### config.mk
export PLATFORM = asap7
export DESIGN_NAME = move_history_stack_flat
export DESIGN_NICKNAME = d
export VERILOG_FILES = /design/src/rtl/move_history_stack_if.sv /design/src/rtl/move_history_stack.sv /design/src/flat_wrapper.sv
export SDC_FILE = /design/constraint.sdc
export NUM_CORES = 1
export LEC_CHECK = 0
export BUFFER_PORTS_ARGS = -buffer_cell BUFx2_ASAP7_75t_R
export CORE_AREA = 2.5 2.5 26.5 26.7
export CORNER = TC
export CTS_BUF_LIST = BUFx4_ASAP7_75t_R
export DETAILED_ROUTE_END_ITERATION = 8
export DIE_AREA = 0 0 29 29.2
export HOLD_SLACK_MARGIN = 3.0
export PLACE_DENSITY = 0.68
export SLEW_MARGIN = 25
export SYNTH_ARGS = -nofsm -noshare
export SYNTH_HDL_FRONTEND = slang
export SYNTH_SLANG_ARGS = --single-unit
### constraint.sdc
# times in ps, capacitances in fF
create_clock -name clk -period 690 [get_ports clk]
set_input_delay 138 -clock clk [delete_from_list [all_inputs] [get_ports clk]]
set_output_delay 138 -clock clk [all_outputs]
set_load 1 [all_outputs]
### src/rtl/move_history_stack_if.sv
// Push / undo / board-write bundle shared by the move executor, the history stack and the board store.
// The executor side uses the master modport; the history stack uses the slave modport.
interface move_history_stack_if #(
  parameter int SQ_W    = 6,
  parameter int PIECE_W = 4,
  parameter int DEPTH   = 16
) ();
  localparam int CNT_W = $clog2(DEPTH + 1);

  logic               push_valid;
  logic               push_ready;
  logic [SQ_W-1:0]    push_from;
  logic [SQ_W-1:0]    push_to;
  logic [PIECE_W-1:0] push_moved;
  logic [PIECE_W-1:0] push_captured;
  logic               undo_req;
  logic               undo_ready;
  logic               undo_done;
  logic               clear;
  logic               bw_en;
  logic [SQ_W-1:0]    bw_addr;
  logic [PIECE_W-1:0] bw_data;
  logic [CNT_W-1:0]   count;
  logic               empty;
  logic               full;
  logic               overflow_err;
  logic               underflow_err;

  modport master (
    output push_valid, push_from, push_to, push_moved, push_captured, undo_req, clear,
    input  push_ready, undo_ready, undo_done, bw_en, bw_addr, bw_data, count, empty, full,
           overflow_err, underflow_err
  );

  modport slave (
    input  push_valid, push_from, push_to, push_moved, push_captured, undo_req, clear,
    output push_ready, undo_ready, undo_done, bw_en, bw_addr, bw_data, count, empty, full,
           overflow_err, underflow_err
  );
endinterface

### src/rtl/move_history_stack.sv
// LIFO of executed chess moves held in a circular buffer, with a three-state undo engine
// that restores the moved piece and then the captured piece through the board write port.
module move_history_stack #(
  parameter int SQ_W      = 6,
  parameter int PIECE_W   = 4,
  parameter int DEPTH     = 16,
  parameter int OVERWRITE = 0
) (
  input  logic clk,
  input  logic rst_n,
  move_history_stack_if.slave bus
);
  localparam int REC_W = 2 * SQ_W + 2 * PIECE_W;
  localparam int CNT_W = $clog2(DEPTH + 1);
  localparam int PTR_W = $clog2(DEPTH);
  localparam logic [CNT_W:0]   DEPTH_X  = (CNT_W + 1)'(DEPTH);
  localparam logic [CNT_W-1:0] FULL_CNT = CNT_W'(DEPTH);

  typedef enum logic [1:0] {IDLE, WR_FROM, WR_TO} state_e;

  state_e             state_q;
  logic [REC_W-1:0]   mem_q [DEPTH];
  logic [PTR_W-1:0]   base_q;
  logic [CNT_W-1:0]   cnt_q;
  logic [SQ_W-1:0]    undoTo_q;
  logic [PIECE_W-1:0] undoCap_q;
  logic               bwEn_q;
  logic [SQ_W-1:0]    bwAddr_q;
  logic [PIECE_W-1:0] bwData_q;
  logic               done_q;
  logic               ovf_q;
  logic               unf_q;

  // Sum never exceeds 2*DEPTH-1, so one conditional subtract wraps correctly for any DEPTH.
  function automatic logic [PTR_W-1:0] wrapAdd(input logic [PTR_W-1:0] p,
                                               input logic [CNT_W-1:0] off);
    logic [CNT_W:0] s;
    s = (CNT_W + 1)'(p) + (CNT_W + 1)'(off);
    if (s >= DEPTH_X) s = s - DEPTH_X;
    return PTR_W'(s);
  endfunction

  logic             fullNow;
  logic             idleFree;
  logic             pushReady;
  logic             pushFire;
  logic             pushDrop;
  logic             undoFire;
  logic             undoUnder;
  logic [CNT_W-1:0] topOff;
  logic [PTR_W-1:0] topIdx;
  logic [PTR_W-1:0] wrIdx;
  logic [REC_W-1:0] topRec;

  assign fullNow   = (cnt_q == FULL_CNT);
  assign idleFree  = (state_q == IDLE) && !bus.clear;
  assign pushReady = idleFree && !bus.undo_req && (!fullNow || (OVERWRITE != 0));
  assign pushFire  = bus.push_valid && pushReady;
  assign pushDrop  = idleFree && !bus.undo_req && bus.push_valid && fullNow && (OVERWRITE == 0);
  assign undoFire  = idleFree && bus.undo_req && (cnt_q != '0);
  assign undoUnder = idleFree && bus.undo_req && (cnt_q == '0);

  // When full in ring mode the write slot equals the oldest slot, so one formula covers both cases.
  assign topOff = (cnt_q == '0) ? '0 : cnt_q - 1'b1;
  assign topIdx = wrapAdd(base_q, topOff);
  assign wrIdx  = wrapAdd(base_q, cnt_q);
  assign topRec = mem_q[topIdx];

  always_ff @(posedge clk) begin
    if (pushFire) begin
      mem_q[wrIdx] <= {bus.push_from, bus.push_to, bus.push_moved, bus.push_captured};
    end
  end

  always_ff @(posedge clk or negedge rst_n) begin
    if (!rst_n) begin
      state_q   <= IDLE;
      base_q    <= '0;
      cnt_q     <= '0;
      undoTo_q  <= '0;
      undoCap_q <= '0;
      bwEn_q    <= 1'b0;
      bwAddr_q  <= '0;
      bwData_q  <= '0;
      done_q    <= 1'b0;
      ovf_q     <= 1'b0;
      unf_q     <= 1'b0;
    end else begin
      bwEn_q <= 1'b0;
      done_q <= 1'b0;
      ovf_q  <= 1'b0;
      unf_q  <= 1'b0;
      if (bus.clear) begin
        state_q <= IDLE;
        base_q  <= '0;
        cnt_q   <= '0;
      end else begin
        case (state_q)
          IDLE: begin
            if (undoFire) begin
              cnt_q     <= cnt_q - 1'b1;
              undoTo_q  <= topRec[2*PIECE_W +: SQ_W];
              undoCap_q <= topRec[PIECE_W-1:0];
              bwEn_q    <= 1'b1;
              bwAddr_q  <= topRec[REC_W-1 -: SQ_W];
              bwData_q  <= topRec[PIECE_W +: PIECE_W];
              state_q   <= WR_FROM;
            end else if (undoUnder) begin
              unf_q <= 1'b1;
            end else if (pushFire) begin
              if (fullNow) base_q <= wrapAdd(base_q, CNT_W'(1));
              else         cnt_q  <= cnt_q + 1'b1;
            end else if (pushDrop) begin
              ovf_q <= 1'b1;
            end
          end
          WR_FROM: begin
            bwEn_q   <= 1'b1;
            bwAddr_q <= undoTo_q;
            bwData_q <= undoCap_q;
            done_q   <= 1'b1;
            state_q  <= WR_TO;
          end
          default: state_q <= IDLE;
        endcase
      end
    end
  end

  assign bus.push_ready    = pushReady;
  assign bus.undo_ready    = (state_q == IDLE);
  assign bus.undo_done     = done_q;
  assign bus.bw_en         = bwEn_q;
  assign bus.bw_addr       = bwAddr_q;
  assign bus.bw_data       = bwData_q;
  assign bus.count         = cnt_q;
  assign bus.empty         = (cnt_q == '0);
  assign bus.full          = fullNow;
  assign bus.overflow_err  = ovf_q;
  assign bus.underflow_err = unf_q;
endmodule
### src/flat_wrapper.sv
// flat-port wrapper written by rule: the top's interface ports become plain ports
module move_history_stack_flat 
#(
  parameter int SQ_W      = 6,
  parameter int PIECE_W   = 4,
  parameter int DEPTH     = 16,
  parameter int OVERWRITE = 0
)
  (clk, rst_n, bus_push_valid, bus_push_from, bus_push_to, bus_push_moved, bus_push_captured, bus_undo_req, bus_clear, bus_push_ready, bus_undo_ready, bus_undo_done, bus_bw_en, bus_bw_addr, bus_bw_data, bus_count, bus_empty, bus_full, bus_overflow_err, bus_underflow_err);
  move_history_stack_if #(.SQ_W(SQ_W), .PIECE_W(PIECE_W), .DEPTH(DEPTH)) bus_i ();
  input  logic clk;
  input  logic rst_n;
  input wire logic [$bits(bus_i.push_valid)-1:0] bus_push_valid;
  input wire logic [$bits(bus_i.push_from)-1:0] bus_push_from;
  input wire logic [$bits(bus_i.push_to)-1:0] bus_push_to;
  input wire logic [$bits(bus_i.push_moved)-1:0] bus_push_moved;
  input wire logic [$bits(bus_i.push_captured)-1:0] bus_push_captured;
  input wire logic [$bits(bus_i.undo_req)-1:0] bus_undo_req;
  input wire logic [$bits(bus_i.clear)-1:0] bus_clear;
  output wire logic [$bits(bus_i.push_ready)-1:0] bus_push_ready;
  output wire logic [$bits(bus_i.undo_ready)-1:0] bus_undo_ready;
  output wire logic [$bits(bus_i.undo_done)-1:0] bus_undo_done;
  output wire logic [$bits(bus_i.bw_en)-1:0] bus_bw_en;
  output wire logic [$bits(bus_i.bw_addr)-1:0] bus_bw_addr;
  output wire logic [$bits(bus_i.bw_data)-1:0] bus_bw_data;
  output wire logic [$bits(bus_i.count)-1:0] bus_count;
  output wire logic [$bits(bus_i.empty)-1:0] bus_empty;
  output wire logic [$bits(bus_i.full)-1:0] bus_full;
  output wire logic [$bits(bus_i.overflow_err)-1:0] bus_overflow_err;
  output wire logic [$bits(bus_i.underflow_err)-1:0] bus_underflow_err;
  assign bus_i.push_valid = bus_push_valid;
  assign bus_i.push_from = bus_push_from;
  assign bus_i.push_to = bus_push_to;
  assign bus_i.push_moved = bus_push_moved;
  assign bus_i.push_captured = bus_push_captured;
  assign bus_i.undo_req = bus_undo_req;
  assign bus_i.clear = bus_clear;
  assign bus_push_ready = bus_i.push_ready;
  assign bus_undo_ready = bus_i.undo_ready;
  assign bus_undo_done = bus_i.undo_done;
  assign bus_bw_en = bus_i.bw_en;
  assign bus_bw_addr = bus_i.bw_addr;
  assign bus_bw_data = bus_i.bw_data;
  assign bus_count = bus_i.count;
  assign bus_empty = bus_i.empty;
  assign bus_full = bus_i.full;
  assign bus_overflow_err = bus_i.overflow_err;
  assign bus_underflow_err = bus_i.underflow_err;
  move_history_stack #(.SQ_W(SQ_W), .PIECE_W(PIECE_W), .DEPTH(DEPTH), .OVERWRITE(OVERWRITE)) u_core (.clk(clk), .rst_n(rst_n), .bus(bus_i));
endmodule
==> results of run 1 <==
==> final cells by class <==
| type | instances | share of cell area, % |
|---|---|---|
| well taps | 176 | 1.95 |
| flip-flops and latches | 355 | 40.6 |
| multi-input cells | 1352 | 49.9 |
| clock buffers | 98 | 3.81 |
| inverters | 36 | 0.644 |
| clock inverters | 5 | 0.133 |
| repair buffers | 72 | 2.40 |
| tie cells | 35 | 0.583 |
==> through the flow <==
| step | setup slack, ps | util (%) | hold WS (ps) |
|---|---|---|---|
| 6_report | 101 | 46.2 | 51.4 |
| 5_1_grt | 79.1 | 46.2 | 41.3 |
| 4_1_cts | 116 | 46.1 | 45.4 |
| 3_5_place_dp | 119 | 44.3 | 64.6 |
| 3_3_place_gp | 129 | 44.3 | 64.6 |
| 2_1_floorplan | 168 | - | 60.6 |
==> cell usage in the layout, fill, tap and decap left out, drive strengths merged, types with 11 or more instances in the layout <==
| cell type | netlist | routed |
|---|---|---|
| INV | 36 | 41 |
| AOI211 | 13 | 13 |
| AO221 | 12 | 12 |
| AND2 | 11 | 11 |
| AO21 | 428 | 428 |
| AND5 | 20 | 20 |
| NAND2 | 81 | 81 |
| AOI21 | 27 | 27 |
| AND4 | 29 | 29 |
| DFFASRHQN | 35 | 35 |
| OR2 | 11 | 11 |
| OR3 | 24 | 24 |
| OA211 | 17 | 17 |
| OA22 | 37 | 37 |
| BUF | 189 | 170 |
| DFFHQN | 320 | 320 |
| NOR2 | 324 | 324 |
| TIEHI | 1 | 35 |
| OA21 | 45 | 45 |
| AND3 | 120 | 120 |
| OR4 | 118 | 118 |
==> layer usage <==
layer / up-vias / global-route usage [%] / wire length [um]
M4: 135 / 2.56 / 656
M6: 0 / 0 / 0
M7: - / 0 / 0
M1: 6732 / - / -
M5: 0 / 1.70 / 141
M3: 1110 / 15.4 / 2730
M2: 9826 / 19.4 / 2320
==> path summary, 6_finish.rpt <==
check | start | endpoint | slack, ps | depth (start not counted)
setup / recovery | u_core.bus.count[2]$_DFFE_PN0P_ | u_core.undoCap_q[2]$_DFFE_PN0P_ | 101 | 11
max in group asynchronous | rst_n | u_core.undoTo_q[3]$_DFFE_PN0P_ | 578 | 1
hold / removal | bus_undo_req | u_core.bus.underflow_err$_DFF_PN0_ | 51 | 2
hold reg to reg | u_core.mem_q[3][11]$_DFFE_PP_ | u_core.mem_q[3][11]$_DFFE_PP_ | 65 | 2
setup reg to reg | u_core.bus.count[2]$_DFFE_PN0P_ | u_core.undoCap_q[2]$_DFFE_PN0P_ | 101 | 11
min in group asynchronous | rst_n | u_core.bus.underflow_err$_DFF_PN0_ | 61 | 1
==> registers in the layout (all words and copies together) (netlist names) <==
name                      cells
u_core.bus.count              5
u_core.state_q                2
u_core.bus.bw_data            4
u_core.undoTo_q               6
u_core.bus.bw_en              1
u_core.bus.undo_done          1
u_core.undoCap_q              4
u_core.mem_q                320
u_core.bus.bw_addr            6
u_core.bus.underflow_err      1
u_core.bus.overflow_err       1
u_core.base_q                 4
==> where the power goes <==
| group | total [uW] | leakage, uW | internal, uW | switching [uW] |
|---|---|---|---|---|
| clock network | 473 | 0.0121 | 252 | 221 |
| logic | 1070 | 0.131 | 520 | 551 |
| registers | 1010 | 0.0767 | 884 | 124 |
==> synth_stat cells (6+ instances only) <==
library cell	count
OR2x2	11
NAND2x1	79
DFFASRHQNx1	35
OA21x2	45
BUFx3	16
AOI21x1	27
INVx1	32
AO21x2	10
AND4x1	29
XNOR2x2	8
OR3x1	20
AO21x1	418
AND2x2	11
OR4x1	118
DFFHQNx1	320
BUFx2	135
NOR2x2	12
BUFx4f	7
AOI211x1	13
AO221x2	7
AND3x1	120
NOR2x1	312
OA211x2	17
OAI21x1	6
OA22x2	37
AND5x1	19
BUFx6f	31
==> logic make-up after synthesis <==
kind of cell / count (synthesis) / synth area share (%)
and+or+nand+nor: 742 / 27.0
AOI/OAI and AO/OA: 594 / 23.2
DFF: 355 / 41.6
buffers and inverters: 225 / 7.13
xor gates and xnor gates: 12 / 0.758
adders and majority gates: 4 / 0.291
other: 1 / 0.0171
==> metrics.md, run 1 <==
| Metric | Value |
|---|---|
| Outcome | completed |
| Drt pass-1 iters | 4 |
| # setup viols final | 0 |
| Leak | 0.220 uW |
| # resized after CTS | 0 |
| Post-Layout Inst Area | 263 um^2 |
| CP delay by family, top | simple AND/OR/NAND/NOR gates |
| VDD IR max | approximately 3 mV |
| Gr usage total | 8.01% |
| Setup TNS | 0 ps |
| Yosys warns | 1 |
| # fillers | 2771 |
| Worst hold path type | in2reg |
| Root Buffer | BUFx4 |
| Cell taking the most area after synthesis | DFFHQNx1 |
| RSZ-0062 raised after global routing | false |
| Full die area | 847 um^2 |
| Max stage delay cell, worst path | DFFASRHQNx1 |
| Footprint of the multi-input gates | 131 um^2 |
| H-Tree Level Count | 2 |
| Initial DRC count | 427 |
| MaxCap Viol Count | 0 |
| Slowest stage delay, CP | 103 ps |
| Seq/Total Area, Yosys | 41.6% |
| Worst Setup End Kind | flop |
| Vias in the first global route | 15600 |
| Synth async-reset ratio | 9.86% |
| First-pass GRT wire length | about 8.8 mm |
| Remaining DRCs | 0 |
| Fin. Hold Viols | 0 |
| Fin crit period | 589 ps |
| IO Pins | 48 |
| Total number of vias | 17800 |
| CP bufs+invs | 4 |
| Power after layout | 2550 uW |
| Routed Wire Length | 5.85 mm |
| Mapped Cells | 1933 |
| CTS Hold Buffers Added | 0 |
| Peak Freq | 1700 MHz |
| WL/cell | 2.75 um |
| Placed cell count | 2024 |
| Crit share post-route | 85.4% |
| Post-CTS setup buffer count | 0 |
| Fraction of layout cells with a size suffix above 1 | 18.1% |
| Antenna diodes | 0 |
| Clk sinks | 355 |
| Most frequent cell on the critical path | BUFx3 |
| Yosys reg bits | 355 |
| Worst relative slew slack | 27.7% |
| Die H | 29.2 um |
| Critical Path RT | roughly 770 ps |
| Worst-skew pair later-pin latency | between 100 and 150 ps |
| DP Area | approximately 250 um^2 |
| RePlAce Congestion | 0.578 |
| CTS tree | done |
| Synth unique cells | 45 |
| DP HPWL | 3.36 mm |
| Worst Clk Skew | approximately 11 ps |
| CTS buffer count | 61 |
| Initial Util | a little under half |
| Post-DRT Antenna Nets | 0 |
| FF/Latch Area | ~110 um^2 |
| Largest net degree at the start of global routing | 99 |
| Layout Nets | 1941 |
| Vias per cell | 8.36 |
| Area grow syn2layout | 2.63% |
| Post-Layout Cell Count | 2129 |
| CTS clock-pin slew for the worst setup and hold paths | 19 ps |
| Predominant post-synthesis flop cell | DFFHQNx1 |
| Synth Area per Inst | 0.132 um^2 |
| Die Wd | just under 30 um |
| Cell Chain, Critical Path | AND5x2, NOR3x2, INVx4, FAx1, INVx2, BUFx3, NAND2x1, BUFx3, OA22x2, AND3x1, AOI211x1 |
| Max FO, Critical Path | 59 |
| Worst setup SP type | flop |
| PwrDens | 9720 mW/mm^2 |
| Mapped cell area | 256 um^2 |
| Remaining global-route overflow | 0 |
| FP Rows | 88 |
| Core footprint | 568 um^2 |
| Synth top area share | ~36% |
| Final Slew Violations | 0 |
| Main area contributors after synthesis | DFFHQNx1, AO21x1, NOR2x1, DFFASRHQNx1, OR4x1 |
| Crit Path Category | reg2reg |
| CP Data Arrival Time | 673 ps |
| Transition time at the pin with the least slew margin | 231 ps |
| Clock tree buffer depth | 3 |
| Port-buffer cells | between 40 and 50 |
No activity file was read; power rests on OpenSTA's default activity.
==> inputs of run 2 (changes only) <==
Settings changed: ABC_AREA set to 1, CORE_AREA 2.5 2.5 26.5 26.7 to 2.5 2.5 27 27.2, DIE_AREA 0 0 29 29.2 to 0 0 29.5 29.7.
==> run 2 against run 1 <==
Sequential cell count stayed put. Critical path depth is 2 higher. Cell area is 6.4% higher. First-iteration DRC count is 38% lower. Largest cell class unchanged.
==> metrics.md, run 2 <==
| Metric | Value |
|---|---|
| Drt pass-1 iters | 4 (unchanged) |
| MaxCap Viol Count | 0 (unchanged) |
| Worst Clk Skew | 9.85 ps (-1.04 ps) |
| Synth top area share | 34.9% (-1.6 points) |
| CTS tree | done |
| CTS clock-pin slew for the worst setup and hold paths | 19 ps (about the same) |
| Max FO, Critical Path | 41 (-31%) |
| Initial Util | 45.0% (about the same) |
| RSZ-0062 raised after global routing | false |
| FF/Latch Area | 107 um^2 (unchanged) |
| Die H | 29.7 um (+1.7%) |
| Max FFs per register | 320 (unchanged) |
| Vias in the first global route | 16200 (+4.0%) |
| Main area contributors after synthesis | DFFHQNx1, AO21x1, NAND2x1, NOR2x1, AOI21x1 |
| RePlAce Congestion | 0.546 (-5.5%) |
| Largest net degree at the start of global routing | 102 (+3.0%) |
| Routed Wire Length | 5.88 mm (+0.58%) |
| Post-DRT Antenna Nets | 0 (unchanged) |
| Worst Setup End Kind | flop |
| Final Slew Violations | 0 (unchanged) |
| Gr busiest metal | M2 |
| PwrDens | 8170 mW/mm^2 (-16%) |
| Worst hold path type | in2reg |
| Max stage delay cell, worst path | DFFASRHQNx1 |
| Reg with most FFs | u_core.mem_q |
| Initial DRC count | 265 (-38%) |
| Synth async-reset ratio | 9.86% (unchanged) |
| Worst relative slew slack | 27.4% (-0.24 points) |
| Post-Layout Cell Count | 2340 (+9.9%) |
| Remaining global-route overflow | 0 (unchanged) |
| Vias per cell | 7.66 (-8.4%) |
| Fin. Hold Viols | 0 (unchanged) |
| Worst setup SP type | flop |
| Mapped cell area | 267 um^2 (+4.5%) |
| Mapped Cells | 2101 (+8.7%) |
| Root Buffer | BUFx4 |
| DP HPWL | 3.60 mm (+7.4%) |
| WL/cell | 2.51 um (-8.5%) |
| Placed cell count | 2238 (+11%) |
| Gr usage total | 7.97% (-0.040 points) |
| Crit share post-route | 84.9% (-0.51 points) |
| Setup TNS | 0 ps (unchanged) |
| Synth Area per Inst | 0.127 um^2 (-3.9%) |
| Fin crit period | 586 ps (-3.53 ps) |
| Yosys reg bits | 355 (unchanged) |
| # fillers | 2983 (+7.7%) |
| Seq/Total Area, Yosys | 39.8% (-1.8 points) |
| Total number of vias | 17900 (+0.69%) |
| Full die area | 876 um^2 (+3.5%) |
| Footprint of the multi-input gates | 137 um^2 (+4.4%) |
| VDD IR max | 3.87 mV (+30%) |
| Top-count cell post-synth | DFFHQNx1 |
| CP delay by family, top | buffers and inverters |
| Leak | 0.244 uW (+11%) |
| CP bufs+invs | 3 (-1) |
| Outcome | completed |
| CTS Hold Buffers Added | 0 (unchanged) |
| Synth top cells by count | DFFHQNx1, AO21x1, INVx1 |
| CTS buffer count | 60 (-1.6%) |
| Antenna diodes | 0 (unchanged) |
| Clock tree buffer depth | 3 (unchanged) |
| Fraction of layout cells with a size suffix above 1 | 17.3% (-0.81 points) |
| Yosys warns | 1 (unchanged) |
| H-Tree Level Count | 2 (unchanged) |
| Peak Freq | 1710 MHz (+0.60%) |
| Die Wd | 29.5 um (+1.7%) |
| Crit Path Category | reg2reg |
| Port-buffer cells | 47 (unchanged) |
| GR M3 Demand/Resource | 16.5% (+1.1 points) |
| FP Rows | 90 (+2.3%) |
| Transition time at the pin with the least slew margin | 232 ps (+0.762 ps) |
| Grt M2 use | 18.7% (-0.69 points) |
| Cell taking the most area after synthesis | DFFHQNx1 |
| Layout Nets | 2148 (+11%) |
| Most frequent cells in the layout | DFFHQNx1, AO21x1, INVx1 |
| # resized after CTS | 0 (unchanged) |
| Slowest stage delay, CP | 85 ps (-18 ps) |
| CP Data Arrival Time | 669 ps (-4 ps) |
| GR Util M4 | 1.59% (-0.97 points) |
| Worst-skew pair later-pin latency | 107 ps (-2 ps) |
| Post-CTS setup buffer count | 0 (unchanged) |
| Hold Slack | 46.8 ps (-4.56 ps) |
| Predominant post-synthesis flop cell | DFFHQNx1 |
| Critical Path RT | 773 ps (about the same) |
| Commonest non-fill, non-tap cell in the layout | DFFHQNx1 |
| # setup viols final | 0 (unchanged) |
| Core footprint | 594 um^2 (+4.6%) |
| Clk sinks | 355 (unchanged) |
| Area grow syn2layout | 4.51% |
| First-pass GRT wire length | 9.01 mm (+2.8%) |
| IO Pins | 48 (unchanged) |
| Cell Chain, Critical Path | NAND2x2, NOR2x2, NAND2x1, NAND2x1, FAx1, BUFx10, INVx3, BUFx6f, AOI21x1, OAI21x1, AOI21x1, NOR3x1, OAI21x1 |
| Synth unique cells | 32 (-29%) |
| Remaining DRCs | 0 (unchanged) |
-- run 2: layout make-up --
class | instances | share of cell area [%]
multi-input combinational | 1330 | 48.9
clock inverter | 14 | 0.308
clock buffer | 88 | 3.21
timing repair buffer | 91 | 3.10
inverter | 247 | 3.89
sequential | 355 | 38.1
tie | 35 | 0.548
tap | 180 | 1.88
-- run 2: worst paths after layout --
| path | startpoint | end | slack [ps] | depth (start not counted) |
|---|---|---|---|---|
| worst min-delay path | bus_push_valid | u_core.bus.overflow_err$_DFF_PN0_ | 47 | 2 |
| worst max-delay path | u_core.bus.count[1]$_DFFE_PN0P_ | u_core.bus.bw_addr[0]$_DFFE_PN0P_ | 104 | 13 |
| max in group asynchronous | rst_n | u_core.undoTo_q[0]$_DFFE_PN0P_ | 581 | 1 |
| worst min register to register | u_core.mem_q[0][3]$_DFFE_PP_ | u_core.mem_q[0][3]$_DFFE_PP_ | 65 | 2 |
| min in group asynchronous | rst_n | u_core.bus.overflow_err$_DFF_PN0_ | 60 | 1 |
| worst max register to register | u_core.bus.count[1]$_DFFE_PN0P_ | u_core.bus.bw_addr[0]$_DFFE_PN0P_ | 104 | 13 |
-- run 2: where the power goes --
group / leakage, uW / switching, uW / total [uW] / internal (uW)
Sequential: 0.0758 / 63.0 / 882 / 819
Combinational: 0.156 / 583 / 948 / 365
Clock: 0.0113 / 223 / 453 / 230
-- run 2: kinds of logic after synthesis --
kind of cell	share of synthesized area, %
xor gates and xnor gates	0.600
DFF	39.8
adders and majority gates	0.229
AOI/OAI and AO/OA	29.2
buffers and inverters	8.99
other	0.0164
and+or+nand+nor	21.1
-- run 2: stage by stage --
step / instance area (um^2) / setup WS [ps] / util (%) / total power, uW
floorplan: 269 / 176 / - / 1730
global placement: 269 / 133 / 45.2 / 1840
detailed placement: 270 / 128 / 45.4 / 1850
CTS: 280 / 124 / 47.0 / 2290
finish: 280 / 104 / 47.0 / 2280
global route: 280 / 96.0 / 47.0 / 2360
-- run 2: layer usage --
layer	routed length (um)	vias up	share of wire [%]
M7	0	-	0
M6	0	0	0
M5	169	2	2.9
M4	525	137	8.9
M3	2890	948	49
M2	2290	10000	39
M1	-	6800	-
